--- config.mk ---
export PLATFORM = ihp-sg13g2
export DESIGN_NAME = vga_fb_arbiter
export DESIGN_NICKNAME = d
export VERILOG_FILES = /design/src/rtl/vga_fb_arbiter.sv
export SDC_FILE = /design/constraint.sdc
export NUM_CORES = 1
export LEC_CHECK = 0
export ABC_AREA = 1
export BUFFER_PORTS_ARGS = -buffer_cell sg13g2_buf_2
export CAP_MARGIN = 20
export CELL_PAD_IN_SITES_DETAIL_PLACEMENT = 1
export CELL_PAD_IN_SITES_GLOBAL_PLACEMENT = 2
export CORE_ASPECT_RATIO = 1.5
export CORE_MARGIN = 22
export CORE_UTILIZATION = 25
export DETAILED_ROUTE_END_ITERATION = 10
export MAX_ROUTING_LAYER = Metal4
export PLACE_DENSITY_LB_ADDON = 0.2
export SETUP_SLACK_MARGIN = 0.15
export SYNTH_ARGS = -nofsm -noshare
export SYNTH_HDL_FRONTEND = slang
export SYNTH_SLANG_ARGS = --single-unit
--- constraint.sdc ---
create_clock -name CLOCK_50 -period 3.1 [get_ports CLOCK_50]
set_input_delay 0.465 -clock CLOCK_50 [delete_from_list [all_inputs] [get_ports CLOCK_50]]
set_output_delay 0.465 -clock CLOCK_50 [all_outputs]
set_load 0.005 [all_outputs]
--- src/rtl/vga_fb_arbiter.sv ---
// Frame-buffer slot arbiter: keeps a pixel prefetch FIFO filled for VGA scanout and hands
// spare RAM slots to host writes. Defining FB_STARVE_GUARD_EN adds a host starvation guard.
module vga_fb_arbiter #(
   parameter int ADDR_W       = 19,
   parameter int DATA_W       = 24,
   parameter int FRAME_PIXELS = 307200,
   parameter int FIFO_DEPTH   = 8,
   parameter int LOW_MARK     = 4,
   parameter int MAX_WAIT     = 16
) (
   input  logic              CLOCK_50,
   input  logic              RESET_N,
   input  logic              FRAME_START,
   input  logic              PIX_RD,
   output logic [DATA_W-1:0] PIX_DATA,
   output logic              UNDERFLOW,
   input  logic              WR_REQ,
   input  logic [ADDR_W-1:0] WR_ADDR,
   input  logic [DATA_W-1:0] WR_DATA,
   output logic              WR_ACK,
   output logic [ADDR_W-1:0] MEM_ADDR,
   output logic [DATA_W-1:0] MEM_WDATA,
   output logic              MEM_WE,
   input  logic [DATA_W-1:0] MEM_RDATA
);

   localparam int PTR_W = (FIFO_DEPTH > 1) ? $clog2(FIFO_DEPTH) : 1;
   localparam int CNT_W = PTR_W + 1;
   localparam logic [CNT_W-1:0]  DEPTH_C   = CNT_W'(FIFO_DEPTH);
   localparam logic [CNT_W-1:0]  LOW_C     = CNT_W'(LOW_MARK);
   localparam logic [ADDR_W:0]   FRAME_C   = (ADDR_W+1)'(FRAME_PIXELS);
   localparam logic [ADDR_W-1:0] LAST_ADDR = ADDR_W'(FRAME_PIXELS - 1);

   if ((1 << PTR_W) != FIFO_DEPTH || LOW_MARK > FIFO_DEPTH || MAX_WAIT < 1) begin : g_bad_params
      $error("vga_fb_arbiter: FIFO_DEPTH must be a power of two, LOW_MARK <= FIFO_DEPTH, MAX_WAIT >= 1");
   end

   typedef enum logic [1:0] {
      SLOT_IDLE  = 2'd0,
      SLOT_READ  = 2'd1,
      SLOT_WRITE = 2'd2
   } slot_t;

   slot_t              slot;
   logic [DATA_W-1:0]  fifo_mem [FIFO_DEPTH];
   logic [PTR_W-1:0]   wr_ptr;
   logic [PTR_W-1:0]   rd_ptr;
   logic [CNT_W-1:0]   count;
   logic               rd_inflight;
   logic [ADDR_W-1:0]  scan_addr;
   logic [CNT_W-1:0]   level;
   logic               do_push;
   logic               do_pop;
   logic               wr_in_range;

   // Level counts the read already on the bus, so a read is never issued without a free entry.
   assign level       = count + CNT_W'(rd_inflight);
   assign do_push     = rd_inflight && !FRAME_START;
   assign do_pop      = PIX_RD && !FRAME_START && (count != '0);
   assign wr_in_range = ({1'b0, WR_ADDR} < FRAME_C);

`ifdef FB_STARVE_GUARD_EN
   localparam int WAIT_W = $clog2(MAX_WAIT + 1);
   localparam logic [WAIT_W-1:0] MAX_WAIT_C = WAIT_W'(MAX_WAIT);

   logic [WAIT_W-1:0] wait_cnt;

   always_ff @(posedge CLOCK_50 or negedge RESET_N) begin
      if (!RESET_N) begin
         wait_cnt <= '0;
      end else if (!WR_REQ || slot == SLOT_WRITE) begin
         wait_cnt <= '0;
      end else if (wait_cnt != MAX_WAIT_C) begin
         wait_cnt <= wait_cnt + 1'b1;
      end
   end
`endif

   // Host handshake: WR_REQ with WR_ADDR/WR_DATA is consumed at the edge that grants the slot;
   // WR_ACK is high for the cycle after that edge, and whatever is on WR_* at the next edge
   // is a new request.
   always_comb begin
      slot = SLOT_IDLE;
      if (FRAME_START) begin
         slot = SLOT_IDLE;
      end
`ifdef FB_STARVE_GUARD_EN
      else if (WR_REQ && wait_cnt == MAX_WAIT_C) begin
         slot = SLOT_WRITE;
      end
`endif
      else if (level < LOW_C) begin
         slot = SLOT_READ;
      end else if (WR_REQ) begin
         slot = SLOT_WRITE;
      end else if (level < DEPTH_C) begin
         slot = SLOT_READ;
      end
   end

   // Storage needs no reset: occupancy is tracked by count and the pointers.
   always_ff @(posedge CLOCK_50) begin
      if (do_push) begin
         fifo_mem[wr_ptr] <= MEM_RDATA;
      end
   end

   always_ff @(posedge CLOCK_50 or negedge RESET_N) begin
      if (!RESET_N) begin
         MEM_ADDR    <= '0;
         MEM_WDATA   <= '0;
         MEM_WE      <= 1'b0;
         WR_ACK      <= 1'b0;
         scan_addr   <= '0;
         rd_inflight <= 1'b0;
      end else begin
         WR_ACK      <= (slot == SLOT_WRITE);
         MEM_WE      <= (slot == SLOT_WRITE) && wr_in_range;
         rd_inflight <= (slot == SLOT_READ);
         if (slot == SLOT_READ) begin
            MEM_ADDR  <= scan_addr;
            scan_addr <= (scan_addr == LAST_ADDR) ? '0 : scan_addr + 1'b1;
         end else if (slot == SLOT_WRITE && wr_in_range) begin
            MEM_ADDR  <= WR_ADDR;
            MEM_WDATA <= WR_DATA;
         end
         if (FRAME_START) begin
            scan_addr <= '0;
         end
      end
   end

   always_ff @(posedge CLOCK_50 or negedge RESET_N) begin
      if (!RESET_N) begin
         wr_ptr    <= '0;
         rd_ptr    <= '0;
         count     <= '0;
         PIX_DATA  <= '0;
         UNDERFLOW <= 1'b0;
      end else if (FRAME_START) begin
         wr_ptr    <= '0;
         rd_ptr    <= '0;
         count     <= '0;
         UNDERFLOW <= 1'b0;
      end else begin
         if (do_push) begin
            wr_ptr <= wr_ptr + 1'b1;
         end
         if (do_pop) begin
            rd_ptr   <= rd_ptr + 1'b1;
            PIX_DATA <= fifo_mem[rd_ptr];
         end
         count <= count + CNT_W'(do_push) - CNT_W'(do_pop);
         if (PIX_RD && count == '0) begin
            UNDERFLOW <= 1'b1;
         end
      end
   end

endmodule

==> results of run 1 <==
[flip-flops by register name, indices dropped and copies added, names as in the netlist]
register and count:
fifo_mem 192, rd_ptr 3, MEM_WDATA 24, rd_inflight 1
WR_ACK 1, PIX_DATA 24, scan_addr 19, MEM_ADDR 19
MEM_WE 1, UNDERFLOW 1, wr_ptr 3, count 4
[power breakdown]
group / internal (mW) / switching, mW
combinational: 0.938 / 1.28
sequential: 6.52 / 0.350
clock: 2.30 / 1.21
total: 9.76 / 2.85
[worst max path at each step]
| stage | slack, ns | startpoint | cells past startpoint | end |
|---|---|---|---|---|
| 2_1_floorplan | 1.54 | scan_addr[0] | 12 | scan_addr[18] |
| 3_3_place_gp | 1.07 | FRAME_START | 8 | MEM_WDATA[13] |
| 3_5_place_dp | 0.99 | FRAME_START | 8 | fifo_mem[5][12] |
| 4_1_cts | 1.13 | scan_addr[0] | 12 | scan_addr[18] |
| 5_1_grt | 0.93 | scan_addr[0] | 12 | scan_addr[18] |
| 6_report | 1.15 | scan_addr[0] | 12 | scan_addr[18] |
[layout make-up]
type,count,area (µm²)
fill,6904,66430
sequential,292,14300
multi-input combinational,893,8208
timing repair buffer,286,2342
clock buffer,49,2223
tie,192,1393
inverter,162,883.6
clock inverter,1,10.89
[critical path: stages, from the launching register on]
cell and delay (ns):
dfrbpq_1 0.22, nand2_2 0.10, nor3_2 0.10, nand4_1 0.26, nor3_2 0.18, nand3_1 0.22
nor3_2 0.16, nand3_1 0.17, nor3_2 0.18, nand2_2 0.09, nand2_2 0.04, nand3_1 0.08
nand2_1 0.04
[synth_stat cells]
master	instances
a21o_1	15
a21oi_1	64
inv_1	161
o21ai_1	270
nor3_2	4
nand3_1	48
tiehi	1
buf_1	97
nor2b_1	3
nand3b_1	2
mux2_1	35
nand4_1	4
xnor2_1	2
nor2_1	63
nand2b_1	62
inv_2	1
and3_1	2
nand2_2	3
a221oi_1	35
a22oi_1	20
dfrbpq_1	292
nor3_1	13
and2_1	3
nand2_1	245
[logic make-up after synthesis]
group                  after synthesis  synth area share [%]
flip-flops                         292                 59.34
AO/OA/AOI/OAI                      404                 16.37
AND/OR/NAND/NOR                    452                 14.92
other                                1               0.03011
XOR/XNOR                             2                0.1204
buffers and inverters              259                 6.586
multiplexers                        35                 2.634
[routing by layer]
layer | wire [µm] | vias up
Metal3 | 25810 | 44
Metal5 | 0 | -
Metal1 | - | 5711
Metal2 | 32470 | 4977
Metal4 | 309 | 0
==> run metrics, run 1 <==
crit share post-route=62.95%; Area Growth Syn to Fin=21.81%; tap cell count=0; setup violators final=0; Reg clk slew, reported paths=0.03 ns; CP Max Fanout=4; remaining antenna violation count=0; Ports=142; CTS resizes=0; # diodes=0; Max Root-Sink Buffers=3; gr usage total=8.436%; hold endpoint=fifo_mem[0][9]; die area=126300 µm²; kind of critical path=reg2reg; H-Tree Depth=3; power density cells=429.5 nW/µm²; Synth top area share=59.34%; first-pass GRT wire length=86960 µm; routability cong.=0.6985; iteration count of the initial detailed-routing pass=4; Worst Path Arrival=2.11 ns; placed cell count=1825; min Tclk post-route=1.951 ns; relative slew slack=79.85%; total power draw=12.61 mW; peak supply drop=0.007303 V; setup_tns=0 ns; fmax=512.4 MHz; post-DP HPWL=45070 µm; CTS tree=built; Hold Path Origin=fifo_mem[0][9]; R2R Setup Slk=1.15 ns; hold bufs inserted after CTS=0; IO Port Bufs=141; Hold Crit Depth=2; Non-Filler Instances=1875; initial antenna violation count=0; Worst R2R End=scan_addr[18]; post-DR vias/cell=5.724; clock latency on the worst-skew pair=0.27 ns; Leak=4140 nW; Post-CTS Setup Inserts=0; Die X=297.6 µm; fraction of layout cells with a size suffix above 1=10.77%; commonest non-fill, non-tap cell in the layout=dfrbpq_1; CORE AREA=95800 µm²; row count=100; Worst Clk Skew=0.004742 ns; number of max-cap violations=0; placement-stage worst setup slack=0.9893 ns; fin nets=1945; Initial Util=25.16%; status=finished, final reports clean; largest net degree at the start of global routing=9; number of global-route vias before repair=11653; FF-to-FF path depth=12; Avg Cell Area, Syn=16.68 µm²; Least-Margin Pin Slew=0.5051 ns; clock buffer count from CTS=46; root buffer cell=buf_16; design area=29370 µm²; Clock Sinks=292; fin. max-slew vios=0; Most Used Layer, Global Route=Metal2; Metal3 usage=9.516%; Hold Worst Slack=0.2850 ns; worst r2r src=scan_addr[0]; Global Route Metal2 Usage=15.49%; dpl cell area=27130 µm²; post-synth cell types=24; Metal4 GRT Util=0%; post-layout worst setup margin=1.149 ns; post-synthesis register bit count=292; sequential area share after synthesis=59.34%; Crit. End Element=flop; final wirelength=58590 µm; Critical Path RT=3.26 ns; final hold vios=0; total gr overflow=0; Initial DRC Count=340; leading post-synthesis cells by cell area=dfrbpq_1 (59%), o21ai_1 (10%), nand2_1 (7.4%); routed length per placed instance=31.25 µm; # DRC=0; Die Ht=424.3 µm; RSZ-0062 raised after global routing=no; area leader, netlist=dfrbpq_1; synth warn=1; most frequent cells in the layout=dfrbpq_1 (292), o21ai_1 (270), nand2_1 (245), tiehi (192), inv_1 (161); max-fanout violation count=0; Final Core Density=30.65%; Startpoint Class=flop; Synth Cell Area=24110 µm²; worst hold path type=reg2reg; vias=10732; Syn Inst Count=1445
No activity file was read; power rests on OpenSTA's default activity.
==> inputs of run 2 (changes only) <==
==> constraint.sdc (replaced) <==
create_clock -name CLOCK_50 -period 1.95 [get_ports CLOCK_50]
set_input_delay 0.2925 -clock CLOCK_50 [delete_from_list [all_inputs] [get_ports CLOCK_50]]
set_output_delay 0.2925 -clock CLOCK_50 [all_outputs]
set_load 0.005 [all_outputs]
==> run metrics, run 2 (synthesis gave the netlist of run 1 again) <==
status=finished, final reports clean; Worst path most repeated cell=nor3_2; Clk pwr share=27.7%; peak supply drop=0.01059 V; Die X=297.6 µm; Ports=142; R2R Setup Slk=0.24 ns; total gr overflow=0; Slowest cell on crit path=nor3_2; total power draw=20.09 mW; Crit path max-delay family=simple AND/OR/NAND/NOR gates; remaining antenna violation count=0; Metal2 Routed Length=32660 µm; kind of critical path=reg2reg; # fillers=6891; first-pass GRT wire length=88850 µm; CORE AREA=95800 µm²; # diodes=0; Crit. End Element=flop; max-fanout violation count=0; Clock Sinks=292; largest net degree at the start of global routing=9; Max Root-Sink Buffers=3; Die Ht=424.3 µm; Startpoint Class=flop; max reg flops=192; setup violators final=0; CP Max Fanout=4; sw frac=22.44%; fmax=585.7 MHz; clock latency on the worst-skew pair=0.27 ns; CTS tree=built; final wirelength=59280 µm; initial antenna violation count=0; Critical Path RT=2.10 ns; Area Growth Syn to Fin=23.57%; setup_tns=0 ns; post-DP HPWL=45740 µm; crit-path max cell delay=0.19 ns; root buffer cell=buf_16; routed length per placed instance=31.02 µm; most frequent cells in the layout=dfrbpq_1 (290), o21ai_1 (270), nand2_1 (245), tiehi (192); commonest non-fill, non-tap cell in the layout=dfrbpq_1; Worst Path Arrival=1.86 ns; Worst Clk Skew=0.005095 ns; routability cong.=0.6959; # DRC=0; number of max-cap violations=0; fin nets=1981; fraction of layout cells with a size suffix above 1=12.30%; fin. max-slew vios=0; largest register by flop count=fifo_mem; crit path cell chain=nand2_2 -> nor3_2 -> nand4_1 -> nor3_2 -> nand3_1 -> nor3_2 -> nand3_1 -> nor3_2 -> nand2_2 -> nand2_2 -> nand3_1 -> nand2_1; die area=126300 µm²; RSZ-0062 raised after global routing=yes; NetSw=4.509 mW; DR WL Metal4=249 µm; H-Tree Depth=3; relative slew slack=81.10%; row count=100; Least-Margin Pin Slew=0.4738 ns; vias=10815; routed wl Metal3=26370 µm; crit share post-route=87.56%; combinational power share=17.9%; post-DR vias/cell=5.659; worst hold path type=in2reg; Initial Util=25.16%; final hold vios=0; Initial DRC Count=386; gr usage total=8.550%; Leak=4115 nW; Reg clk slew, reported paths=0.02 ns; P_int=15.58 mW; Top Registers=fifo_mem x192, MEM_WDATA x24, PIX_DATA x24; min Tclk post-route=1.707 ns; sequential share of power=54.4%; tap cell count=0; power density cells=674.4 nW/µm²; iteration count of the initial detailed-routing pass=4; Worst Path Buf+Inv=0; number of global-route vias before repair=11985; IO Port Bufs=141; clock buffer count from CTS=46
## run 2: path summary, 6_finish.rpt
| path | from | to | cells past startpoint |
|---|---|---|---|
| worst max-delay path | scan_addr[1] | scan_addr[18] | 12 |
| worst min register to register | fifo_mem[3][5] | fifo_mem[3][5] | 2 |
| max in group asynchronous | RESET_N | scan_addr[6] | 4 |
| worst max register to register | scan_addr[1] | scan_addr[18] | 12 |
| min in group asynchronous | RESET_N | MEM_ADDR[6] | 2 |
| worst min-delay path | MEM_RDATA[5] | fifo_mem[5][5] | 3 |
## run 2: layer usage
metal | up-vias | track usage, % | part of all wire (%)
Metal1 | 5784 | - | -
Metal2 | 4996 | 15.47 | 55
Metal3 | 35 | 9.818 | 44
Metal4 | 0 | 0 | 0.42
Metal5 | - | - | 0
## run 2: timing repair
action                                  in CTS  in global routing
hold buffers                                 0                  0
endpoints found under the setup margin       0                 45
setup buffers                                0                  8
gates resized for setup                      0                  5
hold endpoints to repair                     0                  0
## run 2: stage by stage
step / setup slack, ns / area (µm²) / hold WS, ns / std cells / utilization (%)
after detailed placement: 0.2250 / 27480 / 0.2788 / 1853 / 28.69
after global placement: 0.2392 / 27480 / 0.2749 / 1853 / 28.69
after CTS: 0.2312 / 29720 / 0.1329 / 1903 / 31.02
after floorplan: 0.3942 / 25490 / 0.2657 / 1636 / -
after global routing: 0.09737 / 29790 / 0.1393 / 1911 / 31.10
final: 0.2426 / 29790 / 0.1937 / 1911 / 31.10
## run 2: area by class of cell
type / count / area (µm²) / share of cell area [%]
repair buffers: 322 / 2751 / 9.233
flip-flops and latches: 292 / 14310 / 48.03
clock inverters: 1 / 10.89 / 0.03654
inverters: 162 / 885.4 / 2.972
multi-input cells: 893 / 8219 / 27.59
clock buffers: 49 / 2223 / 7.461
tie cells: 192 / 1393 / 4.678
## run 2: tightest hold or removal path, stage by stage
cell and delay (ns):
buf_2 0.06, nand2_1 0.04, o21ai_1 0.04
## run 2: power by group through the flow
stage	sequential [mW]	clock, mW	combinational (mW)
3_3_place_gp	11.0	0	3.63
2_1_floorplan	10.8	0	2.05
6_report	10.9	5.57	3.59
4_1_cts	11.0	5.68	3.69
3_5_place_dp	11.0	0	3.67
5_1_grt	11.1	5.89	4.14
==> inputs of run 3 (changes only) <==
--- a/config.mk
+++ b/config.mk
@@ -5,7 +5,6 @@
 export SDC_FILE = /design/constraint.sdc
 export NUM_CORES = 1
 export LEC_CHECK = 0
-export ABC_AREA = 1
 export BUFFER_PORTS_ARGS = -buffer_cell sg13g2_buf_2
 export CAP_MARGIN = 20
 export CELL_PAD_IN_SITES_DETAIL_PLACEMENT = 1
==> run metrics, run 3 <==
max reg flops=192; final wirelength=48980 µm; number of global-route vias before repair=9418; RSZ-0062 raised after global routing=no; post-synthesis register bit count=292; iteration count of the initial detailed-routing pass=5; relative slew slack=84.44%; Die X=296.1 µm; Crit. End Element=flop; routability cong.=0.6740; Worst Path Arrival=1.72 ns; row count=99; Main synth FF type=dfrbpq_1; multi-input logic area=8500 µm²; Top Registers=fifo_mem x192, MEM_WDATA x24, PIX_DATA x24; status=finished, final reports clean; Die Ht=422.2 µm; area leader, netlist=dfrbpq_1; Hold Crit Depth=3; CP Max Fanout=8; Register Area=14300 µm²; Critical Path RT=2.10 ns; placement-stage worst setup slack=0.1836 ns; fraction of layout cells with a size suffix above 1=15.38%; clock buffer count from CTS=46; Least-Margin Pin Slew=0.3901 ns; most frequent cells in the layout=dfrbpq_1 (292), mux2_1 (219), tiehi (192), buf_2 (161), buf_1 (97); # diodes=0; # DRC=0; Initial DRC Count=257; worst hold path type=in2reg; H-Tree Depth=3; initial antenna violation count=0; root buffer cell=buf_16; CORE AREA=94300 µm²; leading post-synthesis cells by cell area=dfrbpq_1 (60%), mux2_1 (17%), mux4_1 (7.7%); setup violators final=0; Leak=4172 nW; first-pass GRT wire length=73000 µm; Syn Inst Count=979; Area Growth Syn to Fin=20.93%; Post-CTS Setup Inserts=0; gr usage total=7.183%; cell with the most instances after synthesis=dfrbpq_1; fmax=639.4 MHz; die area=125000 µm²; kind of critical path=reg2reg; max-fanout violation count=0; post-DP HPWL=37260 µm; Worst Clk Skew=0.006578 ns; peak supply drop=0.007586 V; Reg clk slew, reported paths=0.03 ns; Ports=142; Clock Sinks=292; vias=8073; CTS tree=built; tap cell count=0; Max Root-Sink Buffers=3; Synth top area share=60.01%; R2R Setup Slk=0.39 ns; post-synth cell types=29; largest register by flop count=fifo_mem; IO Port Bufs=141; fin nets=1448; Initial Util=25.28%; setup_tns=0 ns; sequential area share after synthesis=60.01%; commonest cells in the netlist=dfrbpq_1 (292), mux2_1 (219), buf_1 (82); number of max-cap violations=0; commonest non-fill, non-tap cell in the layout=dfrbpq_1; largest net degree at the start of global routing=9; Avg Cell Area, Syn=24.35 µm²; synth warn=1; final hold vios=0; fin. max-slew vios=0; post-layout worst setup margin=0.3859 ns; CTS resizes=0; post-DR vias/cell=5.858; routed length per placed instance=35.55 µm; power density cells=648.4 nW/µm²; Startpoint Class=flop; clock latency on the worst-skew pair=0.27 ns; Synth Cell Area=23840 µm²; total gr overflow=0; FF-to-FF path depth=8; # fillers=6390; hold bufs inserted after CTS=0; remaining antenna violation count=0; min Tclk post-route=1.564 ns; crit share post-route=80.21%
run 3: area by class of cell:
cell class | instances | area share, %
tie cells | 192 | 4.834
inverters | 38 | 0.7175
flip-flops and latches | 292 | 49.62
clock buffers | 49 | 7.710
repair buffers | 259 | 7.591
clock inverters | 1 | 0.03776
multi-input cells | 547 | 29.49
run 3: per-stage QoR:
| step | utilization [%] | hold WS, ns | power (mW) | cells | cell area, µm² |
|---|---|---|---|---|---|
| after floorplan | - | 0.2693 | 12.20 | 1170 | 25220 |
| after global placement | 28.20 | 0.2904 | 13.31 | 1328 | 26590 |
| after detailed placement | 28.20 | 0.2892 | 13.34 | 1328 | 26590 |
| after CTS | 30.57 | 0.1520 | 18.96 | 1378 | 28830 |
| after global routing | 30.57 | 0.1491 | 19.51 | 1378 | 28830 |
| final | 30.57 | 0.2081 | 18.69 | 1378 | 28830 |
run 3: logic make-up after synthesis:
logic type | after synthesis | synth area share [%]
other | 1 | 0.03045
AOI/OAI and AO/OA | 80 | 3.517
muxes | 267 | 24.34
and+or+nand+nor | 177 | 6.401
DFF | 292 | 60.01
buffers and inverters | 139 | 4.301
xor gates and xnor gates | 23 | 1.401
run 3: routing by layer:
layer	up-vias	wire [µm]	global-route usage, %
Metal1	4348	-	-
Metal2	3719	26040	12.47
Metal3	6	22870	8.636
Metal4	0	73	0.03095
Metal5	-	0	-
run 3: power by group:
| group | switching [mW] | internal, mW |
|---|---|---|
| sequential | 0.457 | 9.94 |
| combinational | 1.14 | 1.62 |
| clock | 1.87 | 3.66 |
run 3: worst paths after layout:
| kind | from | endpoint |
|---|---|---|
| max in group asynchronous | RESET_N | PIX_DATA[7] |
| hold / removal | WR_ADDR[6] | MEM_ADDR[6] |
| hold reg to reg | MEM_ADDR[11] | MEM_ADDR[11] |
| setup reg to reg | count[2] | scan_addr[17] |
| setup / recovery | count[2] | scan_addr[17] |
| min in group asynchronous | RESET_N | scan_addr[14] |
run 3: worst max-delay path, stage by stage, from the launching register on:
cell	delay, ns
dfrbpq_1	0.25
and4_1	0.23
a221oi_1	0.14
buf_1	0.15
buf_1	0.17
buf_1	0.15
nor4_1	0.18
xnor2_1	0.13
nor2_1	0.04
